This run uses the ASAP7 PDK with modified .lib files. The gates' delay, capacitance and power values were changed, so the results differ from those of the original ASAP7. The other PDK files (.lef, .gds, wire RC) are unchanged.

<file path="src/rtl/spi_bridge_pkg.sv">
// Shared types and constants for the SPI-to-pixel bridge.
package spi_bridge_pkg;

  localparam int unsigned DEF_WORD_SIZE = 8;
  localparam int unsigned PIX_W         = 3 * DEF_WORD_SIZE;

  typedef enum logic [1:0] {
    WAIT_R,
    WAIT_G,
    WAIT_B
  } chan_state_t;

endpackage

</file>
<file path="src/rtl/spi_pixel_bridge_fifo.sv">
// Show-ahead synchronous FIFO; a write while full succeeds only alongside a read.
module sync_fifo
  import spi_bridge_pkg::*;
#(
  parameter int unsigned WIDTH = PIX_W,
  parameter int unsigned DEPTH = 4
) (
  input  logic             clk_i,
  input  logic             nreset_i,
  input  logic             wr_en_i,
  input  logic [WIDTH-1:0] wr_data_i,
  input  logic             rd_en_i,
  output logic [WIDTH-1:0] rd_data_o,
  output logic             full_o,
  output logic             empty_o
);

  localparam int unsigned AW = $clog2(DEPTH);

  logic [WIDTH-1:0] mem [DEPTH];
  logic [AW-1:0]    wr_ptr;
  logic [AW-1:0]    rd_ptr;
  logic [AW:0]      count;
  logic             do_wr;
  logic             do_rd;

  assign full_o    = (count == (AW+1)'(DEPTH));
  assign empty_o   = (count == '0);
  assign do_rd     = rd_en_i && !empty_o;
  assign do_wr     = wr_en_i && (!full_o || do_rd);
  assign rd_data_o = empty_o ? '0 : mem[rd_ptr];

  always_ff @(posedge clk_i) begin
    if (do_wr) mem[wr_ptr] <= wr_data_i;
  end

  always_ff @(posedge clk_i) begin
    if (!nreset_i) begin
      wr_ptr <= '0;
      rd_ptr <= '0;
      count  <= '0;
    end else begin
      if (do_wr) wr_ptr <= wr_ptr + 1'b1;
      if (do_rd) rd_ptr <= rd_ptr + 1'b1;
      case ({do_wr, do_rd})
        2'b10:   count <= count + 1'b1;
        2'b01:   count <= count - 1'b1;
        default: count <= count;
      endcase
    end
  end

endmodule

</file>
<file path="src/rtl/spi_pixel_bridge.sv">
// Synchronizes SPI word strobes into clk, packs R/G/B words into pixels and buffers them.
module spi_pixel_bridge
  import spi_bridge_pkg::*;
#(
  parameter int unsigned WORD_SIZE   = DEF_WORD_SIZE,
  parameter int unsigned FIFO_DEPTH  = 4,
  parameter int unsigned SYNC_STAGES = 2
) (
  input  logic                   clk_i,
  input  logic                   nreset_i,
  input  logic                   cs_i,
  input  logic                   rxtx_done_i,
  input  logic [WORD_SIZE-1:0]   data_rx_i,
  output logic [3*WORD_SIZE-1:0] pixel_o,
  output logic                   pixel_valid_o,
  input  logic                   pixel_ready_i,
  input  logic [WORD_SIZE-1:0]   tx_data_i,
  input  logic                   tx_load_i,
  output logic [WORD_SIZE-1:0]   data_tx_o,
  output logic                   frame_active_o,
  output logic                   overflow_o
);

  localparam int unsigned PW = 3 * WORD_SIZE;

  logic [SYNC_STAGES-1:0] done_sync;
  logic [SYNC_STAGES-1:0] cs_sync;
  logic                   done_prev;
  logic                   cs_prev;
  logic                   done_s;
  logic                   cs_s;
  logic                   done_pulse;
  logic                   frame_end;
  logic                   accept;

  chan_state_t            state;
  chan_state_t            state_nx;
  logic                   r_load;
  logic                   g_load;
  logic                   push;
  logic                   pop;
  logic                   fifo_full;
  logic                   fifo_empty;
  logic [WORD_SIZE-1:0]   r_q;
  logic [WORD_SIZE-1:0]   g_q;
  logic [WORD_SIZE-1:0]   tx_q;
  logic                   overflow_q;

  // cs chain resets high so the frame reads as inactive straight out of reset
  always_ff @(posedge clk_i) begin
    if (!nreset_i) begin
      done_sync <= '0;
      cs_sync   <= '1;
      done_prev <= 1'b0;
      cs_prev   <= 1'b1;
    end else begin
      done_sync <= {done_sync[SYNC_STAGES-2:0], rxtx_done_i};
      cs_sync   <= {cs_sync[SYNC_STAGES-2:0], cs_i};
      done_prev <= done_s;
      cs_prev   <= cs_s;
    end
  end

  assign done_s     = done_sync[SYNC_STAGES-1];
  assign cs_s       = cs_sync[SYNC_STAGES-1];
  assign done_pulse = done_s && !done_prev;
  assign frame_end  = cs_s && !cs_prev;
  // frame end implies cs_s high, so a coincident word is already rejected here
  assign accept     = done_pulse && !cs_s;

  always_ff @(posedge clk_i) begin
    if (!nreset_i) state <= WAIT_R;
    else           state <= state_nx;
  end

  always_comb begin
    state_nx = state;
    if (frame_end) begin
      state_nx = WAIT_R;
    end else if (accept) begin
      case (state)
        WAIT_R:  state_nx = WAIT_G;
        WAIT_G:  state_nx = WAIT_B;
        default: state_nx = WAIT_R;
      endcase
    end
  end

  always_comb begin
    r_load = 1'b0;
    g_load = 1'b0;
    push   = 1'b0;
    if (accept) begin
      case (state)
        WAIT_R:  r_load = 1'b1;
        WAIT_G:  g_load = 1'b1;
        WAIT_B:  push   = 1'b1;
        default: ;
      endcase
    end
  end

  always_ff @(posedge clk_i) begin
    if (!nreset_i) begin
      r_q        <= '0;
      g_q        <= '0;
      tx_q       <= '0;
      overflow_q <= 1'b0;
    end else begin
      if (r_load)    r_q  <= data_rx_i;
      if (g_load)    g_q  <= data_rx_i;
      if (tx_load_i) tx_q <= tx_data_i;
      if (push && fifo_full && !pop) overflow_q <= 1'b1;
    end
  end

  assign pop = !fifo_empty && pixel_ready_i;

  sync_fifo #(
    .WIDTH (PW),
    .DEPTH (FIFO_DEPTH)
  ) u_fifo (
    .clk_i     (clk_i),
    .nreset_i  (nreset_i),
    .wr_en_i   (push),
    .wr_data_i ({r_q, g_q, data_rx_i}),
    .rd_en_i   (pixel_ready_i),
    .rd_data_o (pixel_o),
    .full_o    (fifo_full),
    .empty_o   (fifo_empty)
  );

  assign pixel_valid_o  = !fifo_empty;
  assign data_tx_o      = tx_q;
  assign frame_active_o = !cs_s;
  assign overflow_o     = overflow_q;

endmodule

</file>
<file path="config.mk">
export PLATFORM = asap7
export DESIGN_NAME = spi_pixel_bridge
export DESIGN_NICKNAME = d
export VERILOG_FILES = /design/src/rtl/spi_bridge_pkg.sv /design/src/rtl/spi_pixel_bridge_fifo.sv /design/src/rtl/spi_pixel_bridge.sv
export SDC_FILE = /design/constraint.sdc
export NUM_CORES = 1
export LEC_CHECK = 0
export BC_NLDM_LIB_FILES = /design/modified/asap7sc7p5t_AO_RVT_FF_nldm_211120.lib /design/modified/asap7sc7p5t_INVBUF_RVT_FF_nldm_220122.lib /design/modified/asap7sc7p5t_OA_RVT_FF_nldm_211120.lib /design/modified/asap7sc7p5t_SIMPLE_RVT_FF_nldm_211120.lib /design/modified/asap7sc7p5t_SEQ_RVT_FF_nldm_220123.lib
export BUFFER_PORTS_ARGS = -buffer_cell BUFx2_ASAP7_75t_R
export CAP_MARGIN = 20
export CORE_UTILIZATION = 50
export CORNER = BC
export CTS_CLUSTER_DIAMETER = 30
export DETAILED_ROUTE_END_ITERATION = 10
export HOLD_SLACK_MARGIN = 3.0
export PLACE_DENSITY_LB_ADDON = 0.1
export RECOVER_POWER = 50
export SLEW_MARGIN = 15
export SYNTH_ARGS = -nofsm -noshare
export SYNTH_HDL_FRONTEND = slang
export SYNTH_HIERARCHICAL = 1
export SYNTH_MINIMUM_KEEP_SIZE = 0
export SYNTH_SLANG_ARGS = --single-unit
</file>
<file path="constraint.sdc">
# times in ps, capacitances in fF
create_clock -name clk_i -period 440 [get_ports clk_i]
set_input_delay 132 -clock clk_i [delete_from_list [all_inputs] [get_ports clk_i]]
set_output_delay 132 -clock clk_i [all_outputs]
set_load 2 [all_outputs]
</file>
<file path="asap7_excerpts/config.mk">
# Some lines of asap7/config.mk
# A value set with ?= is a default, which the design's own settings replace.
export DONT_USE_CELLS          = *x1p*_ASAP7* *xp*_ASAP7*
export DONT_USE_CELLS          += SDF* ICG*
export IO_PLACER_H             ?= M4
export IO_PLACER_V             ?= M5
export PLACE_DENSITY ?= 0.60
export MIN_ROUTING_LAYER       ?= M2
export MIN_CLK_ROUTING_LAYER   ?= M4
export MAX_ROUTING_LAYER       ?= M7
</file>
<file path="asap7_excerpts/tech.lef">
# Some lines of asap7/lef/asap7_tech_1x_201209.lef
LAYER M2
  TYPE ROUTING ;
  DIRECTION HORIZONTAL ;
  WIDTH 0.018 ;
  PITCH 0.045 0.036 ;
END M2
LAYER M3
  TYPE ROUTING ;
  DIRECTION VERTICAL ;
  PITCH 0.036 ;
  WIDTH 0.018 ;
END M3
LAYER M4
  TYPE ROUTING ;
  DIRECTION HORIZONTAL ;
  PITCH 0.048 ;
  WIDTH 0.024 ;
END M4
LAYER M5
  TYPE ROUTING ;
  DIRECTION VERTICAL ;
  PITCH 0.048 ;
  WIDTH 0.024 ;
END M5
LAYER M6
  TYPE ROUTING ;
  DIRECTION HORIZONTAL ;
  PITCH 0.064 ;
  WIDTH 0.032 ;
END M6
LAYER M7
  TYPE ROUTING ;
  DIRECTION VERTICAL ;
  PITCH 0.064 ;
  WIDTH 0.032 ;
  TYPE ROUTING ;
  DIRECTION VERTICAL ;
END M7
# Some lines of asap7/lef/asap7sc7p5t_28_R_1x_220121a.lef
SITE asap7sc7p5t
  CLASS CORE ;
  SIZE 0.054 BY 0.270 ;
END asap7sc7p5t
</file>
<file path="asap7_excerpts/setRC.tcl">
# Some lines of asap7/setRC.tcl
# kohm/um and fF/um, for estimates until the routed wires are extracted.
set_layer_rc -layer M2 -resistance 4.62311E-02 -capacitance 1.84542E-01
set_layer_rc -layer M3 -resistance 3.63251E-02 -capacitance 1.53955E-01
set_layer_rc -layer M4 -resistance 2.03083E-02 -capacitance 1.89434E-01
set_layer_rc -layer M5 -resistance 1.93005E-02 -capacitance 1.71593E-01
set_layer_rc -layer M6 -resistance 1.18619E-02 -capacitance 1.76146E-01
set_layer_rc -layer M7 -resistance 1.25311E-02 -capacitance 1.47030E-01
set_wire_rc -signal -resistance 3.23151E-02 -capacitance 1.73323E-01
set_wire_rc -clock -resistance 5.13971E-02 -capacitance 1.44549E-01
</file>
<file path="asap7_excerpts/modified/cells.lib">
/* modified .lib: these are not the original PDK's values */
/* An excerpt, not the whole library; the values are the modified ones that the flow read. Cells:
   for some kinds of gate, the type with the most total area after synthesis (run 1). It also covers
   part of the worst setup path after synthesis (run 1). Delay tables are given for some arcs of
   that path, cut to the rows and columns near its slews and loads. Further tables are examples,
   with their first few index points only. All files have the units and conditions of the first.
   Everything else is left out. */
/* /design/modified/asap7sc7p5t_AO_RVT_FF_nldm_211120.lib (modified) */
library (asap7sc7p5t_AO_RVT_FF_nldm_211120) {
  delay_model : table_lookup;
  capacitive_load_unit (1,ff);
  leakage_power_unit : "1pW";
  time_unit : "1ps";
  voltage_unit : "1V";
  nom_voltage : 0.77;
  lu_table_template (delay_template_7x7_x1) {
    variable_1 : input_net_transition;
    variable_2 : total_output_net_capacitance;
  }
  cell (AO21x1_ASAP7_75t_R) {
    area : 0.08748;
    leakage_power () {
      value : 47.5688;
    }
    pin (Y) {
      direction : output;
      function : "(A1 * A2) + (B)";
      timing () {
        related_pin : "A1";
        timing_sense : positive_unate;
        timing_type : combinational;
        cell_rise (delay_template_7x7_x1) {
          index_1 ("5, 10, 20");
          index_2 ("0.72, 1.44");
          values ( \
            "12.1824, 14.4298", \
            "13.0499, 15.3009", \
            "14.4861, 16.7783" \
          );
        }
      }
    }
    pin (A1) {
      direction : input;
      capacitance : 0.589008;
    }
    pin (A2) {
      direction : input;
      capacitance : 0.602464;
    }
    pin (B) {
      direction : input;
      capacitance : 0.60274;
    }
  }
}
/* /design/modified/asap7sc7p5t_INVBUF_RVT_FF_nldm_220122.lib (modified) */
library (asap7sc7p5t_INVBUF_RVT_FF_nldm_211120) {
  lu_table_template (delay_template_7x7_x1) {
    variable_1 : input_net_transition;
    variable_2 : total_output_net_capacitance;
  }
  cell (BUFx2_ASAP7_75t_R) {
    area : 0.0729;
    leakage_power () {
      value : 45.2289;
    }
    pin (Y) {
      direction : output;
      function : "A";
      timing () {
        related_pin : "A";
        timing_sense : positive_unate;
        timing_type : combinational;
        cell_fall (delay_template_7x7_x1) {
          index_1 ("5, 10, 20, 40");
          index_2 ("2.88, 5.76, 11.52");
          values ( \
            "9.3633, 11.6526, 15.8178", \
            "10.3471, 12.6188, 16.7827", \
            "12.2276, 14.501, 18.6396", \
            "15.158, 17.5088, 21.7018" \
          );
        }
      }
    }
    pin (A) {
      direction : input;
      capacitance : 0.669369;
    }
  }
  cell (INVx1_ASAP7_75t_R) {
    area : 0.04374;
    leakage_power () {
      value : 33.5947;
    }
    pin (Y) {
      direction : output;
      function : "!A";
      timing () {
        related_pin : "A";
        timing_sense : negative_unate;
        timing_type : combinational;
        cell_rise (delay_template_7x7_x1) {
          index_1 ("5, 10");
          index_2 ("0.72, 1.44, 2.88");
          values ( \
            "4.27289, 5.8976, 9.07904", \
            "5.48885, 7.2811, 10.4482" \
          );
        }
      }
    }
    pin (A) {
      direction : input;
      capacitance : 0.540136;
    }
  }
}
/* /design/modified/asap7sc7p5t_OA_RVT_FF_nldm_211120.lib (modified) */
library (asap7sc7p5t_OA_RVT_FF_nldm_211120) {
  lu_table_template (delay_template_7x7_x1) {
    variable_1 : input_net_transition;
    variable_2 : total_output_net_capacitance;
  }
  power_lut_template (power_template_7x7_x1) {
    variable_1 : input_transition_time;
    variable_2 : total_output_net_capacitance;
  }
  cell (OA211x2_ASAP7_75t_R) {
    area : 0.11664;
    leakage_power () {
      value : 64.8233;
    }
    pin (Y) {
      direction : output;
      function : "(A1 * B * C) + (A2 * B * C)";
      timing () {
        related_pin : "A2";
        timing_sense : positive_unate;
        timing_type : combinational;
        cell_fall (delay_template_7x7_x1) {
          index_1 ("5, 10");
          index_2 ("1.44, 2.88");
          values ( \
            "23.375, 26.3121", \
            "24.7354, 27.6608" \
          );
        }
      }
      internal_power () {
        related_pin : "C";
        when : "(!A1 * A2 * B)";
        rise_power (power_template_7x7_x1) {
          index_1 ("5, 10, 20");
          index_2 ("1.44, 2.88");
          values ( \
            "0.282989, 0.290387", \
            "0.280365, 0.287512", \
            "0.277107, 0.283146" \
          );
        }
      }
    }
    pin (A1) {
      direction : input;
      capacitance : 0.503284;
    }
    pin (A2) {
      direction : input;
      capacitance : 0.53049;
    }
    pin (B) {
      direction : input;
      capacitance : 0.406426;
    }
    pin (C) {
      direction : input;
      capacitance : 0.415953;
    }
  }
  cell (OA21x2_ASAP7_75t_R) {
    area : 0.10206;
    pin (Y) {
      direction : output;
      function : "(A1 * B) + (A2 * B)";
      timing () {
        related_pin : "A2";
        timing_sense : positive_unate;
        timing_type : combinational;
        cell_fall (delay_template_7x7_x1) {
          index_1 ("5, 10");
          index_2 ("1.44, 2.88");
          values ( \
            "17.7353, 20.3446", \
            "19.2023, 21.758" \
          );
        }
      }
    }
    pin (A1) {
      direction : input;
      capacitance : 0.575072;
    }
    pin (A2) {
      direction : input;
      capacitance : 0.603096;
    }
    pin (B) {
      direction : input;
      capacitance : 0.591779;
    }
  }
}
/* /design/modified/asap7sc7p5t_SIMPLE_RVT_FF_nldm_211120.lib (modified) */
library (asap7sc7p5t_SIMPLE_RVT_FF_nldm_250407) {
  lu_table_template (delay_template_7x7) {
    variable_1 : input_net_transition;
    variable_2 : total_output_net_capacitance;
  }
  power_lut_template (power_template_7x7) {
    variable_1 : input_transition_time;
    variable_2 : total_output_net_capacitance;
  }
  cell (AND3x1_ASAP7_75t_R) {
    area : 0.08748;
    cell_leakage_power : 46.4273;
    leakage_power () {
      value : 46.4273;
    }
    pin (Y) {
      direction : output;
      function : "(A * B * C)";
      timing () {
        related_pin : "A";
        timing_sense : positive_unate;
        timing_type : combinational;
        cell_rise (delay_template_7x7) {
          index_1 ("5, 10, 20");
          index_2 ("0.72, 1.44, 2.88");
          values ( \
            "14.2706, 16.59, 20.5504", \
            "15.4083, 17.7147, 21.669", \
            "17.6635, 19.982, 23.9487" \
          );
        }
      }
    }
    pin (A) {
      direction : input;
      capacitance : 0.797053;
    }
    pin (B) {
      direction : input;
      capacitance : 0.747185;
    }
    pin (C) {
      direction : input;
      capacitance : 0.787409;
    }
  }
  cell (NAND2x1_ASAP7_75t_R) {
    area : 0.08748;
    cell_leakage_power : 57.688;
    leakage_power () {
      value : 57.688;
    }
    pin (Y) {
      direction : output;
      function : "(!A) + (!B)";
      timing () {
        related_pin : "A";
        timing_sense : negative_unate;
        timing_type : combinational;
        cell_rise (delay_template_7x7) {
          index_1 ("5, 10, 20");
          index_2 ("0.72, 1.44, 2.88");
          values ( \
            "6.04885, 7.61062, 10.6465", \
            "7.3273, 8.8984, 11.9549", \
            "9.58955, 11.4589, 14.6359" \
          );
        }
      }
      internal_power () {
        related_pin : "B";
        rise_power (power_template_7x7) {
          index_1 ("5, 10, 20");
          index_2 ("0.72, 1.44");
          values ( \
            "0.416977, 0.455891", \
            "0.380308, 0.414069", \
            "0.367344, 0.387541" \
          );
        }
      }
    }
    pin (A) {
      direction : input;
      capacitance : 0.981872;
    }
    pin (B) {
      direction : input;
      capacitance : 0.9833;
    }
  }
  cell (NOR2x1_ASAP7_75t_R) {
    area : 0.08748;
    cell_leakage_power : 52.2951;
    leakage_power () {
      value : 52.2951;
    }
    pin (Y) {
      direction : output;
      function : "(!A * !B)";
      timing () {
        related_pin : "A";
        timing_sense : negative_unate;
        timing_type : combinational;
        cell_rise (delay_template_7x7) {
          index_1 ("5, 10, 20");
          index_2 ("0.72, 1.44, 2.88");
          values ( \
            "3.84408, 4.91434, 7.00762", \
            "4.53456, 5.63898, 7.74273", \
            "5.42412, 6.74089, 9.0785" \
          );
        }
      }
    }
    pin (A) {
      direction : input;
      capacitance : 1.15481;
    }
    pin (B) {
      direction : input;
      capacitance : 1.17044;
    }
  }
  cell (OR5x1_ASAP7_75t_R) {
    area : 0.11664;
    cell_leakage_power : 41.1412;
    leakage_power () {
      value : 41.1412;
    }
    pin (Y) {
      direction : output;
      function : "(A) + (B) + (C) + (D) + (E)";
      timing () {
        related_pin : "A";
        timing_sense : positive_unate;
        timing_type : combinational;
        cell_rise (delay_template_7x7) {
          index_1 ("5, 10");
          index_2 ("0.72, 1.44");
          values ( \
            "9.11073, 10.7385", \
            "10.2652, 11.8928" \
          );
        }
      }
    }
    pin (A) {
      direction : input;
      capacitance : 0.527626;
    }
    pin (B) {
      direction : input;
      capacitance : 0.485905;
    }
    pin (C) {
      direction : input;
      capacitance : 0.484041;
    }
    pin (D) {
      direction : input;
      capacitance : 0.484418;
    }
    pin (E) {
      direction : input;
      capacitance : 0.522334;
    }
  }
  cell (XNOR2x2_ASAP7_75t_R) {
    area : 0.16038;
    cell_leakage_power : 172.889;
    leakage_power () {
      value : 172.889;
    }
    pin (Y) {
      direction : output;
      function : "(A * B) + (!A * !B)";
      timing () {
        related_pin : "A";
        timing_sense : non_unate;
        timing_type : combinational;
        cell_rise (delay_template_7x7) {
          index_1 ("5, 10");
          index_2 ("1.44, 2.88");
          values ( \
            "13.6853, 15.1818", \
            "14.4479, 15.9479" \
          );
        }
      }
    }
    pin (A) {
      direction : input;
      capacitance : 1.20129;
    }
    pin (B) {
      direction : input;
      capacitance : 1.12592;
    }
  }
}
/* /design/modified/asap7sc7p5t_SEQ_RVT_FF_nldm_220123.lib (modified) */
library (asap7sc7p5t_SEQ_RVT_FF_nldm_220123) {
  lu_table_template (delay_template_7x7) {
    variable_1 : input_net_transition;
    variable_2 : total_output_net_capacitance;
  }
  power_lut_template (passive_power_template_7x1) {
    variable_1 : input_transition_time;
  }
  cell (DFFHQNx1_ASAP7_75t_R) {
    area : 0.2916;
    leakage_power () {
      value : 106.996;
    }
    pin (QN) {
      direction : output;
      function : "IQN";
      timing () {
        related_pin : "CLK";
        timing_sense : non_unate;
        timing_type : rising_edge;
        cell_fall (delay_template_7x7) {
          index_1 ("5, 10");
          index_2 ("0.72, 1.44");
          values ( \
            "23.1991, 25.7681", \
            "24.2971, 26.8683" \
          );
        }
      }
    }
    pin (CLK) {
      direction : input;
      capacitance : 0.53245;
      internal_power () {
        when : "(!D * !QN)";
        fall_power (passive_power_template_7x1) {
          index_1 ("5, 10");
          values ( \
            "1.25549, 1.24536" \
          );
        }
      }
    }
    pin (D) {
      direction : input;
      capacitance : 0.633777;
    }
    ff (IQN,IQNN) {
      clocked_on : "CLK";
      next_state : "!D";
    }
  }
}
</file>
The following results are with the modified .lib, not the original.
* The excerpt's cells in the synthesized netlist (run 1) *
cells by type
  library cell      count  total area (um2)
  DFFHQNx1          138    40.241
  NAND2x1           114    9.973
  OA211x2           76     8.865
  OA21x2            78     7.961
  INVx1             119    5.205
  BUFx2             39     2.843
  AO21x1            31     2.712
  AND3x1            27     2.362
  NOR2x1            26     2.274
  OR5x1             8      0.933
  XNOR2x2           2      0.321
  other types (19)  72     8.486
  all cells         730    92.175

* Cell delays on the worst setup path before layout (run 1) *
No wires, ideal clock.

launch
  path kind = register to output
  clock arrival at the launching flip-flop = 0.0 ps

arcs
  library cell  arc        edge in and out  slew at the input (ps)  output load (fF)  cell delay (ps)
  DFFHQNx1      CLK to QN  rise to fall     0.0                     0.67              21.9
  BUFx2         A to Y     fall to fall     9.0                     4.01              11.1
  BUFx2         A to Y     fall to fall     7.9                     8.54              14.2
  BUFx2         A to Y     fall to fall     14.4                    5.30              13.1
  OA211x2       A2 to Y    fall to fall     9.8                     0.60              23.0
  OA21x2        A2 to Y    fall to fall     9.6                     2.00              20.1

end of the path
  arrival time = 103.3 ps
  required time = 308.0 ps
  slack = 204.7 ps

The following results are with the modified .lib, not the original.
==> results.sh, run 1 <==
export IMPL_wl_m4_um=112
export IMPL_cts_resized_gates=0
export IMPL_cts_made_buffers=17
export IMPL_firstDrtPassIters=4
export IMPL_top_layer="M5"
export IMPL_grt_overflow=0
export IMPL_min_period_ps=364
export IMPL_initialDrtViolationCount=183
export IMPL_cellInternalPower_mw=1.28
export IMPL_rsz0062_at_grt="false"
export IMPL_io_pins=57
export IMPL_row_count=49
export IMPL_critPathArrivalTime_ps=232
export IMPL_crit_path_start_kind="register"
export IMPL_avgSynthCellArea_sq_um=0.126
export IMPL_vias_per_cell=6.82
export IMPL_dpl_hpwl_um=1020
export IMPL_grt_use_total=0.0823
export IMPL_syn_inst=730
export IMPL_grt_pass1_vias=5429
export IMPL_ys_ff_latch=138
export IMPL_syn_area_sq_um=92.2
export IMPL_die_area_sq_um=243
export IMPL_synthFlopType="DFFHQNx1"
export IMPL_fp_dieH_um=15.6
export IMPL_path_buf_inv=2
export IMPL_core_sq_um=179
export IMPL_worstPathRequired_ps=308
export IMPL_io_buffers=56
export IMPL_relSlewSlack=0.479
export IMPL_ant_nets=0
export IMPL_vdd_drop_max_uv=4830
export IMPL_path_class="reg2out"
export IMPL_total_power_mw=1.51
export IMPL_drcViolationCount=0
export IMPL_fmax_mhz=2750
export IMPL_nets=779
export IMPL_slowest_delay_ps=57
export IMPL_synthDistinctLibCells=30
export IMPL_start_util=0.516
export IMPL_globalplace_congestion=0.537
export IMPL_synth_area_leaders="DFFHQNx1 (44%), NAND2x1 (11%), OA211x2 (9.6%), OA21x2 (8.6%), INVx1 (5.6%)"
export IMPL_finClkSkew_ps=3.63
export IMPL_finalSetupTns_ps=0
export IMPL_wl_per_cell_um=1.86
export IMPL_pwr_share_comb=0.022
export IMPL_power_frac_seq=0.549
export IMPL_yosys_top_cells_count="DFFHQNx1 (138), INVx1 (119), NAND2x1 (114)"
export IMPL_sw_frac_of_total=0.153
export IMPL_cts_sinks=138
export IMPL_cts_tree="done"
export IMPL_hold_buffers=0
export IMPL_leakagePower_nw=47.8
export IMPL_setup_viol=0
export IMPL_switching_power_mw=0.232
export IMPL_critPathTopFamily="compound AO/OA/AOI/OAI gates"
export IMPL_status="finished clean"
export IMPL_min_period_over_period=0.827
export IMPL_hold_viol=0
export IMPL_grt_start_max_net_pins=50
export IMPL_clockBufferDepth=2
export IMPL_cp_cell_sequence="INVx1 > OA211x2 > OA21x2 > BUFx2"
export IMPL_crit_fanout=25
export IMPL_ys_warn_count=33
export IMPL_power_density_nw_per_um2=15000
export IMPL_maxSlewViolCount=0
export IMPL_synth_top_area_cell="DFFHQNx1"
export IMPL_drv_cap=0
export IMPL_worstMarginPinSlew_ps=167
export IMPL_root_buffer="BUFx4"
export IMPL_synth_most_common_cell="DFFHQNx1"
export IMPL_hp_class="reg2reg"
export IMPL_area_delta_synth_final_pct=9.60
export IMPL_vias=5924
export IMPL_wl_m2_um=674
export IMPL_grt_pass1_wl_um=2600
export IMPL_clk_latency_ps=38
export IMPL_routed_wl_um=1610
export IMPL_num_antenna_cells=0
export IMPL_critPathCaptureType="output port"
export IMPL_clk_pin_slew_ps=7
export IMPL_htreeDepth=4
export IMPL_drive_above_1_share=0.371
export IMPL_ys_seq_area_frac=0.437
export IMPL_p_clk_frac=0.429
export IMPL_wl_m3_um=789
export IMPL_synth_nets=752
export IMPL_async_flop_share=0
export IMPL_cts_setup_buffers=0
export IMPL_synth_top_area_frac=0.437
export IMPL_crit_slowest_cell="DFFHQNx1"
export IMPL_die_w_um=15.6
[power groups by stage]
stage / registers (mW) / clock network [mW] / logic [mW]
after CTS: 0.832 / 0.653 / 0.0330
after floorplan: 0.847 / 0 / 0.0209
after detailed placement: 0.848 / 0 / 0.0330
after global routing: 0.830 / 0.667 / 0.0343
final: 0.831 / 0.650 / 0.0328
after global placement: 0.848 / 0 / 0.0325
[logic make-up after synthesis]
family	synth area share
AO/OA/AOI/OAI	0.244
XOR/XNOR	0.00696
flip-flops	0.437
AND/OR/NAND/NOR	0.205
buffers and inverters	0.108
[cell type report]
type | count | area [sq um]
Fill cell | 935 | 77.6
Multi-Input combinational cell | 419 | 42.0
Sequential cell | 138 | 40.3
Inverter | 122 | 5.35
Timing Repair Buffer | 59 | 4.37
Clock buffer | 18 | 3.60
Tap cell | 98 | 2.86
Clock inverter | 14 | 2.62
[metrics by stage]
stage | instances | hold slack (ps) | worst slack [ps] | instance area (sq um) | util
after detailed placement | 836 | 21.9 | 114 | 94.9 | 0.531
after global placement | 836 | 22.0 | 118 | 94.9 | 0.531
after global routing | 868 | 23.2 | 66.1 | 101 | 0.566
after floorplan | 730 | 21.6 | 205 | 92.2 | -
after CTS | 868 | 22.0 | 74.4 | 101 | 0.566
final | 868 | 21.9 | 76.3 | 101 | 0.566
[registers in the layout, indices dropped and copies added, names as in the netlist, named ones only]
name and flops:
done_prev 1, u_fifo/mem 96, overflow_o 1, state 2, data_tx_o 8, u_fifo/rd_ptr 2, g_q 8, u_fifo/count 3
cs_prev 1, r_q 8, u_fifo/wr_ptr 2, done_sync 2, cs_sync 2
[per-layer routing]
layer	track usage	up-vias
M1	-	2459
M2	0.190	3172
M3	0.163	253
M4	0.0264	40
M5	0.0229	0
M6	0	0
M7	0	-
[layout by cell type (no fill, tap or decap), types with 3 or more instances in the layout]
master and n:
OA21x2 78, OA211x2 76, AO21x2 20, NOR2x1 26, OR4x1 8, INVx4 6, INVx1 122, OR3x1 5
BUFx2 58, DFFHQNx1 137, AND3x1 27, AND2x2 8, NAND2x1 114, BUFx10 16, CKINVDCx5p33 5, AO21x1 31
OAI21x1 3, OR5x1 8
[path summary, 6_finish.rpt]
check	startpoint	end	slack, ps	cells after the start
max	register	pixel_o[13]	76	4
min	cs_sync[0]$_SDFF_PN1_	cs_sync[1]$_SDFF_PN1_	22	1
max reg2reg	done_sync[1]$_SDFF_PN0_	u_fifo/mem[1][11]$_DFFE_PP_	163	5
min reg2reg	cs_sync[0]$_SDFF_PN1_	cs_sync[1]$_SDFF_PN1_	22	1
No activity file was read; power rests on OpenSTA's default activity.
==> run 2: changes to the inputs <==
ABC_AREA = 1   (was unset)
clock period = 325 ps   (was 440 ps; I/O delays follow)
The following results are with the modified .lib, not the original.
==> results.sh, run 2 <==
export IMPL_critPathCaptureType="register"
export IMPL_synth_nets=786
export IMPL_synth_top_area_cell="DFFHQNx1"
export IMPL_hold_viol=0
export IMPL_grt_overflow=0
export IMPL_holdCritStartpoint="cs_sync[0]$_SDFF_PN1_"
export IMPL_crit_fanout=25
export IMPL_min_period_over_period=0.893
export IMPL_ys_seq_area_frac=0.393
export IMPL_fin_cells=928
export IMPL_top_register="u_fifo/mem"
export IMPL_cts_setup_buffers=0
export IMPL_relSlewSlack=0.436
export IMPL_largest_register_ffs=96
export IMPL_drv_cap=0
export IMPL_ys_warn_count=33
export IMPL_firstDrtPassIters=3
export IMPL_final_common_cell="NOR2x1"
export IMPL_fin_ws_ps=34.8
export IMPL_critPathArrivalTime_ps=319
export IMPL_rr_worst_depth=11
export IMPL_vias=5946
export IMPL_ys_ff_latch=138
export IMPL_leakagePower_nw=52.1
export IMPL_finClkSkew_ps=3.16
export IMPL_vdd_drop_max_uv=6510
export IMPL_cts_sinks=138
export IMPL_synth_top_area_frac=0.393
export IMPL_io_buffers=56
export IMPL_hold_depth=1
export IMPL_root_buffer="BUFx4"
export IMPL_hold_ws_ps=20.6
export IMPL_min_to="cs_sync[1]$_SDFF_PN1_"
export IMPL_die_area_sq_um=266
export IMPL_nFillCells=1030
export IMPL_grt_start_max_net_pins=30
export IMPL_status="finished clean"
export IMPL_syn_area_sq_um=102
export IMPL_grt_use_total=0.0811
export IMPL_row_count=52
export IMPL_dpl_hpwl_um=1170
export IMPL_slowest_delay_ps=90
export IMPL_hp_class="reg2reg"
export IMPL_synth_area_leaders="DFFHQNx1 (39%), NOR2x1 (13%), NOR3x1 (6.6%), OAI21x1 (6.5%), AOI21x1 (6.4%)"
export IMPL_io_pins=57
export IMPL_rsz0062_at_grt="false"
export IMPL_cts_made_buffers=17
export IMPL_cp_cell_sequence="NAND2x1 > NOR2x1 > NAND2x1 > INVx1 > INVx1 > NOR2x2 > AND3x1 > BUFx2 > INVx1 > NOR2x1 > NOR2x2"
export IMPL_synthDistinctLibCells=26
export IMPL_htreeDepth=4
export IMPL_power_density_nw_per_um2=18500
export IMPL_r2r_start="cs_sync[1]$_SDFF_PN1_"
export IMPL_syn_inst=764
export IMPL_area_delta_synth_final_pct=10.1
export IMPL_synthFlopType="DFFHQNx1"
export IMPL_hold_buffers=0
export IMPL_worstReg2RegEnd="u_fifo/mem[0][10]$_DFFE_PP_"
export IMPL_vias_per_cell=6.41
export IMPL_core_sq_um=200
export IMPL_cp_common_cell="INVx1"
export IMPL_clk_pin_slew_ps=8
export IMPL_fp_dieH_um=16.3
export IMPL_routed_wl_um=1680
export IMPL_pre_cts_slack_ps=89.0
export IMPL_ant_nets=0
export IMPL_cts_resized_gates=0
export IMPL_critPathTopFamily="buffers and inverters"
export IMPL_fmax_mhz=3450
export IMPL_finalSetupTns_ps=0
export IMPL_num_antenna_cells=0
export IMPL_layout_common_cells="NOR2x1 (151), DFFHQNx1 (138), INVx1 (89)"
export IMPL_async_flop_share=0
export IMPL_nets=833
export IMPL_min_period_ps=290
export IMPL_clk_latency_ps=38
export IMPL_grt_pass1_wl_um=2770
export IMPL_yosys_top_cells_count="NOR2x1 (150), DFFHQNx1 (138), INVx1 (86)"
export IMPL_wl_per_cell_um=1.81
export IMPL_placed_cells=896
export IMPL_start_util=0.512
export IMPL_path_class="reg2reg"
export IMPL_total_power_mw=2.08
export IMPL_crit_slowest_cell="INVx1"
export IMPL_crit_path_start_kind="register"
export IMPL_grt_pass1_vias=5949
export IMPL_synth_most_common_cell="NOR2x1"
export IMPL_worstPathRequired_ps=354
export IMPL_path_buf_inv=4
export IMPL_worstMarginPinSlew_ps=180
export IMPL_globalplace_congestion=0.550
export IMPL_maxSlewViolCount=0
export IMPL_die_w_um=16.3
export IMPL_drcViolationCount=0
export IMPL_avgSynthCellArea_sq_um=0.134
export IMPL_cts_tree="done"
export IMPL_setup_viol=0
export IMPL_clockBufferDepth=2
export IMPL_ff2ff_setup_slack_ps=35
export IMPL_drive_above_1_share=0.223
export IMPL_initialDrtViolationCount=72
-- run 2: worst max path at each step --
stage / from / end / slack [ps] / cells after the start
2_1_floorplan: register / pixel_o[10] / 121 / 5
3_3_place_gp: register / pixel_o[1] / 90 / 5
3_5_place_dp: register / pixel_o[9] / 89 / 5
4_1_cts: register / pixel_o[9] / 49 / 5
5_1_grt: cs_sync[1]$_SDFF_PN1_ / u_fifo/mem[0][11]$_DFFE_PP_ / 26 / 11
6_report: cs_sync[1]$_SDFF_PN1_ / u_fifo/mem[0][10]$_DFFE_PP_ / 35 / 11
-- run 2: final cells by class --
cell class,instances,area (sq um),share of cell area
inverters,91,4.02,0.0357
clock inverters,14,3.44,0.0305
well taps,104,3.03,0.0269
multi-input cells,493,53.1,0.471
flip-flops and latches,138,40.2,0.357
clock buffers,18,3.60,0.0319
repair buffers,70,5.29,0.0469
-- run 2: routing by layer --
layer | GRT usage | up-vias | wire, um
M6 | 0 | 0 | 0
M2 | 0.176 | 3241 | 691
M5 | 0.0188 | 0 | 28
M1 | - | 2498 | -
M3 | 0.171 | 172 | 862
M7 | 0 | - | 0
M4 | 0.0277 | 35 | 97
-- run 2: cell families after synthesis --
group | after synthesis | share of synthesized area
flip-flops | 138 | 0.393
AND/OR/NAND/NOR | 303 | 0.322
buffers and inverters | 133 | 0.0857
XOR/XNOR | 2 | 0.00313
AO/OA/AOI/OAI | 188 | 0.197
-- run 2: power by group --
group	switching (mW)	total [mW]	internal (mW)	leakage, nW
Combinational	0.0265	0.0481	0.0215	34.3
Clock	0.311	0.911	0.600	3.18
Sequential	0.00364	1.13	1.12	14.7
Total	0.342	2.08	1.74	52.1
-- run 2: through the flow --
step | utilization | instance area, sq um
finish | 0.563 | 113
CTS | 0.566 | 113
global route | 0.563 | 113
global placement | 0.531 | 106
detailed placement | 0.531 | 106
floorplan | - | 102
==> run 3: changes to the inputs <==
CORE_UTILIZATION = 55   (was 50)
The following results are with the modified .lib, not the original.
==> results.sh, run 3 (same netlist as run 2, synthesis figures left out) <==
export IMPL_cts_resized_gates=0
export IMPL_finClkSkew_ps=3.18
export IMPL_path_class="reg2out"
export IMPL_switching_power_mw=0.307
export IMPL_slowest_delay_ps=46
export IMPL_cts_tree="done"
export IMPL_cts_setup_buffers=0
export IMPL_clockBufferDepth=2
export IMPL_drive_above_1_share=0.223
export IMPL_total_power_mw=2.10
export IMPL_vias_per_cell=6.57
export IMPL_pwr_share_comb=0.023
export IMPL_min_period_over_period=0.939
export IMPL_fmax_mhz=3280
export IMPL_dpl_hpwl_um=1140
export IMPL_sw_frac_of_total=0.146
export IMPL_multiInputGateArea_sq_um=53.3
export IMPL_start_util=0.557
export IMPL_relSlewSlack=0.423
export IMPL_die_w_um=15.6
export IMPL_rsz0062_at_grt="false"
export IMPL_cp_cell_sequence="BUFx3 > INVx1 > AO21x1 > AOI21x1 > OA21x2 > BUFx2"
export IMPL_power_density_nw_per_um2=19000
export IMPL_htreeDepth=4
export IMPL_seqCellArea_sq_um=40.2
export IMPL_worstMarginPinSlew_ps=185
export IMPL_critPathTopFamily="buffers and inverters"
export IMPL_wl_per_cell_um=1.84
export IMPL_die_area_sq_um=245
export IMPL_largest_register_ffs=96
export IMPL_p_clk_frac=0.440
export IMPL_grt_use_m4=0.0270
export IMPL_finalSetupTns_ps=0
export IMPL_grt_overflow=0
export IMPL_core_sq_um=184
export IMPL_fp_dieH_um=15.6
export IMPL_vdd_drop_max_uv=6290
export IMPL_cellInternalPower_mw=1.79
export IMPL_hp_class="reg2reg"
export IMPL_fin_ws_ps=19.9
export IMPL_drv_cap=0
export IMPL_leakagePower_nw=51.7
export IMPL_maxSlewViolCount=0
export IMPL_critPathArrivalTime_ps=208
export IMPL_crit_slowest_cell="INVx1"
export IMPL_clk_latency_ps=38
export IMPL_nFillCells=1003
export IMPL_grt_use_total=0.0894
export IMPL_area_delta_synth_final_pct=8.12
export IMPL_layout_common_cells="NOR2x1 (150), DFFHQNx1 (138), INVx1 (90)"
export IMPL_worstPathRequired_ps=228
export IMPL_min_period_ps=305
export IMPL_hold_viol=0
export IMPL_status="finished clean"
export IMPL_cts_made_buffers=17
export IMPL_drcViolationCount=0
export IMPL_setup_viol=0
export IMPL_top_register="u_fifo/mem"
export IMPL_hold_buffers=0
export IMPL_ff2ff_setup_slack_ps=38
export IMPL_nets=831
export IMPL_grtUsagem3=0.189
export IMPL_clk_pin_slew_ps=8
export IMPL_use_m2=0.192
export IMPL_crit_path_start_kind="register"
export IMPL_io_pins=57
export IMPL_row_count=50
export IMPL_power_frac_seq=0.537
export IMPL_critPathCaptureType="output port"
export IMPL_path_buf_inv=3
export IMPL_grt_start_max_net_pins=50
export IMPL_utilization=0.603
export IMPL_ant_nets=0
export IMPL_initialDrtViolationCount=103
export IMPL_pre_cts_slack_ps=65.6
export IMPL_grt_pass1_wl_um=2820
export IMPL_vias=6054
export IMPL_io_buffers=56
export IMPL_num_antenna_cells=0
export IMPL_busiest_layer="M2"
export IMPL_firstDrtPassIters=4
export IMPL_crit_fanout=25
export IMPL_grt_pass1_vias=6015
export IMPL_globalplace_congestion=0.545
export IMPL_final_common_cell="NOR2x1"
export IMPL_root_buffer="BUFx4"
export IMPL_routed_wl_um=1700
export IMPL_cts_sinks=138
run 3: final timing paths:
kind,to,from,cells past startpoint
min reg2reg,done_sync[1]$_SDFF_PN0_,done_sync[0]$_SDFF_PN0_,1
min,done_sync[1]$_SDFF_PN0_,done_sync[0]$_SDFF_PN0_,1
max,pixel_o[13],register,6
max reg2reg,u_fifo/mem[0][16]$_DFFE_PP_,cs_sync[1]$_SDFF_PN1_,11
run 3: metal layers:
| layer | wire, um | part of all wire | up-vias |
|---|---|---|---|
| M1 | - | - | 2494 |
| M2 | 687 | 0.40 | 3330 |
| M3 | 871 | 0.51 | 190 |
| M4 | 96 | 0.057 | 40 |
| M5 | 41 | 0.024 | 0 |
| M6 | 0 | 0 | 0 |
| M7 | 0 | 0 | - |
run 3: final cells by class:
cell class | count | share of cell area
Clock inverter | 12 | 0.00909
Tap cell | 100 | 0.0263
Clock buffer | 20 | 0.0367
Timing Repair Buffer | 68 | 0.0464
Sequential cell | 138 | 0.363
Inverter | 91 | 0.0363
Multi-Input combinational cell | 493 | 0.482
run 3: power groups by stage:
stage,Combinational (mW),Clock [mW],Sequential [mW]
finish,0.0484,0.925,1.13
global route,0.0502,0.951,1.13
CTS,0.0489,0.931,1.13
detailed placement,0.0489,0,1.15
global placement,0.0486,0,1.15
floorplan,0.0272,0,1.15
run 3: stage by stage:
| stage | instances | hold WS, ps | area, sq um |
|---|---|---|---|
| global placement | 890 | 21.8 | 106 |
| floorplan | 764 | 21.6 | 102 |
| global route | 922 | 22.5 | 111 |
| finish | 922 | 22.2 | 111 |
| CTS | 922 | 22.3 | 111 |
| detailed placement | 890 | 22.3 | 106 |
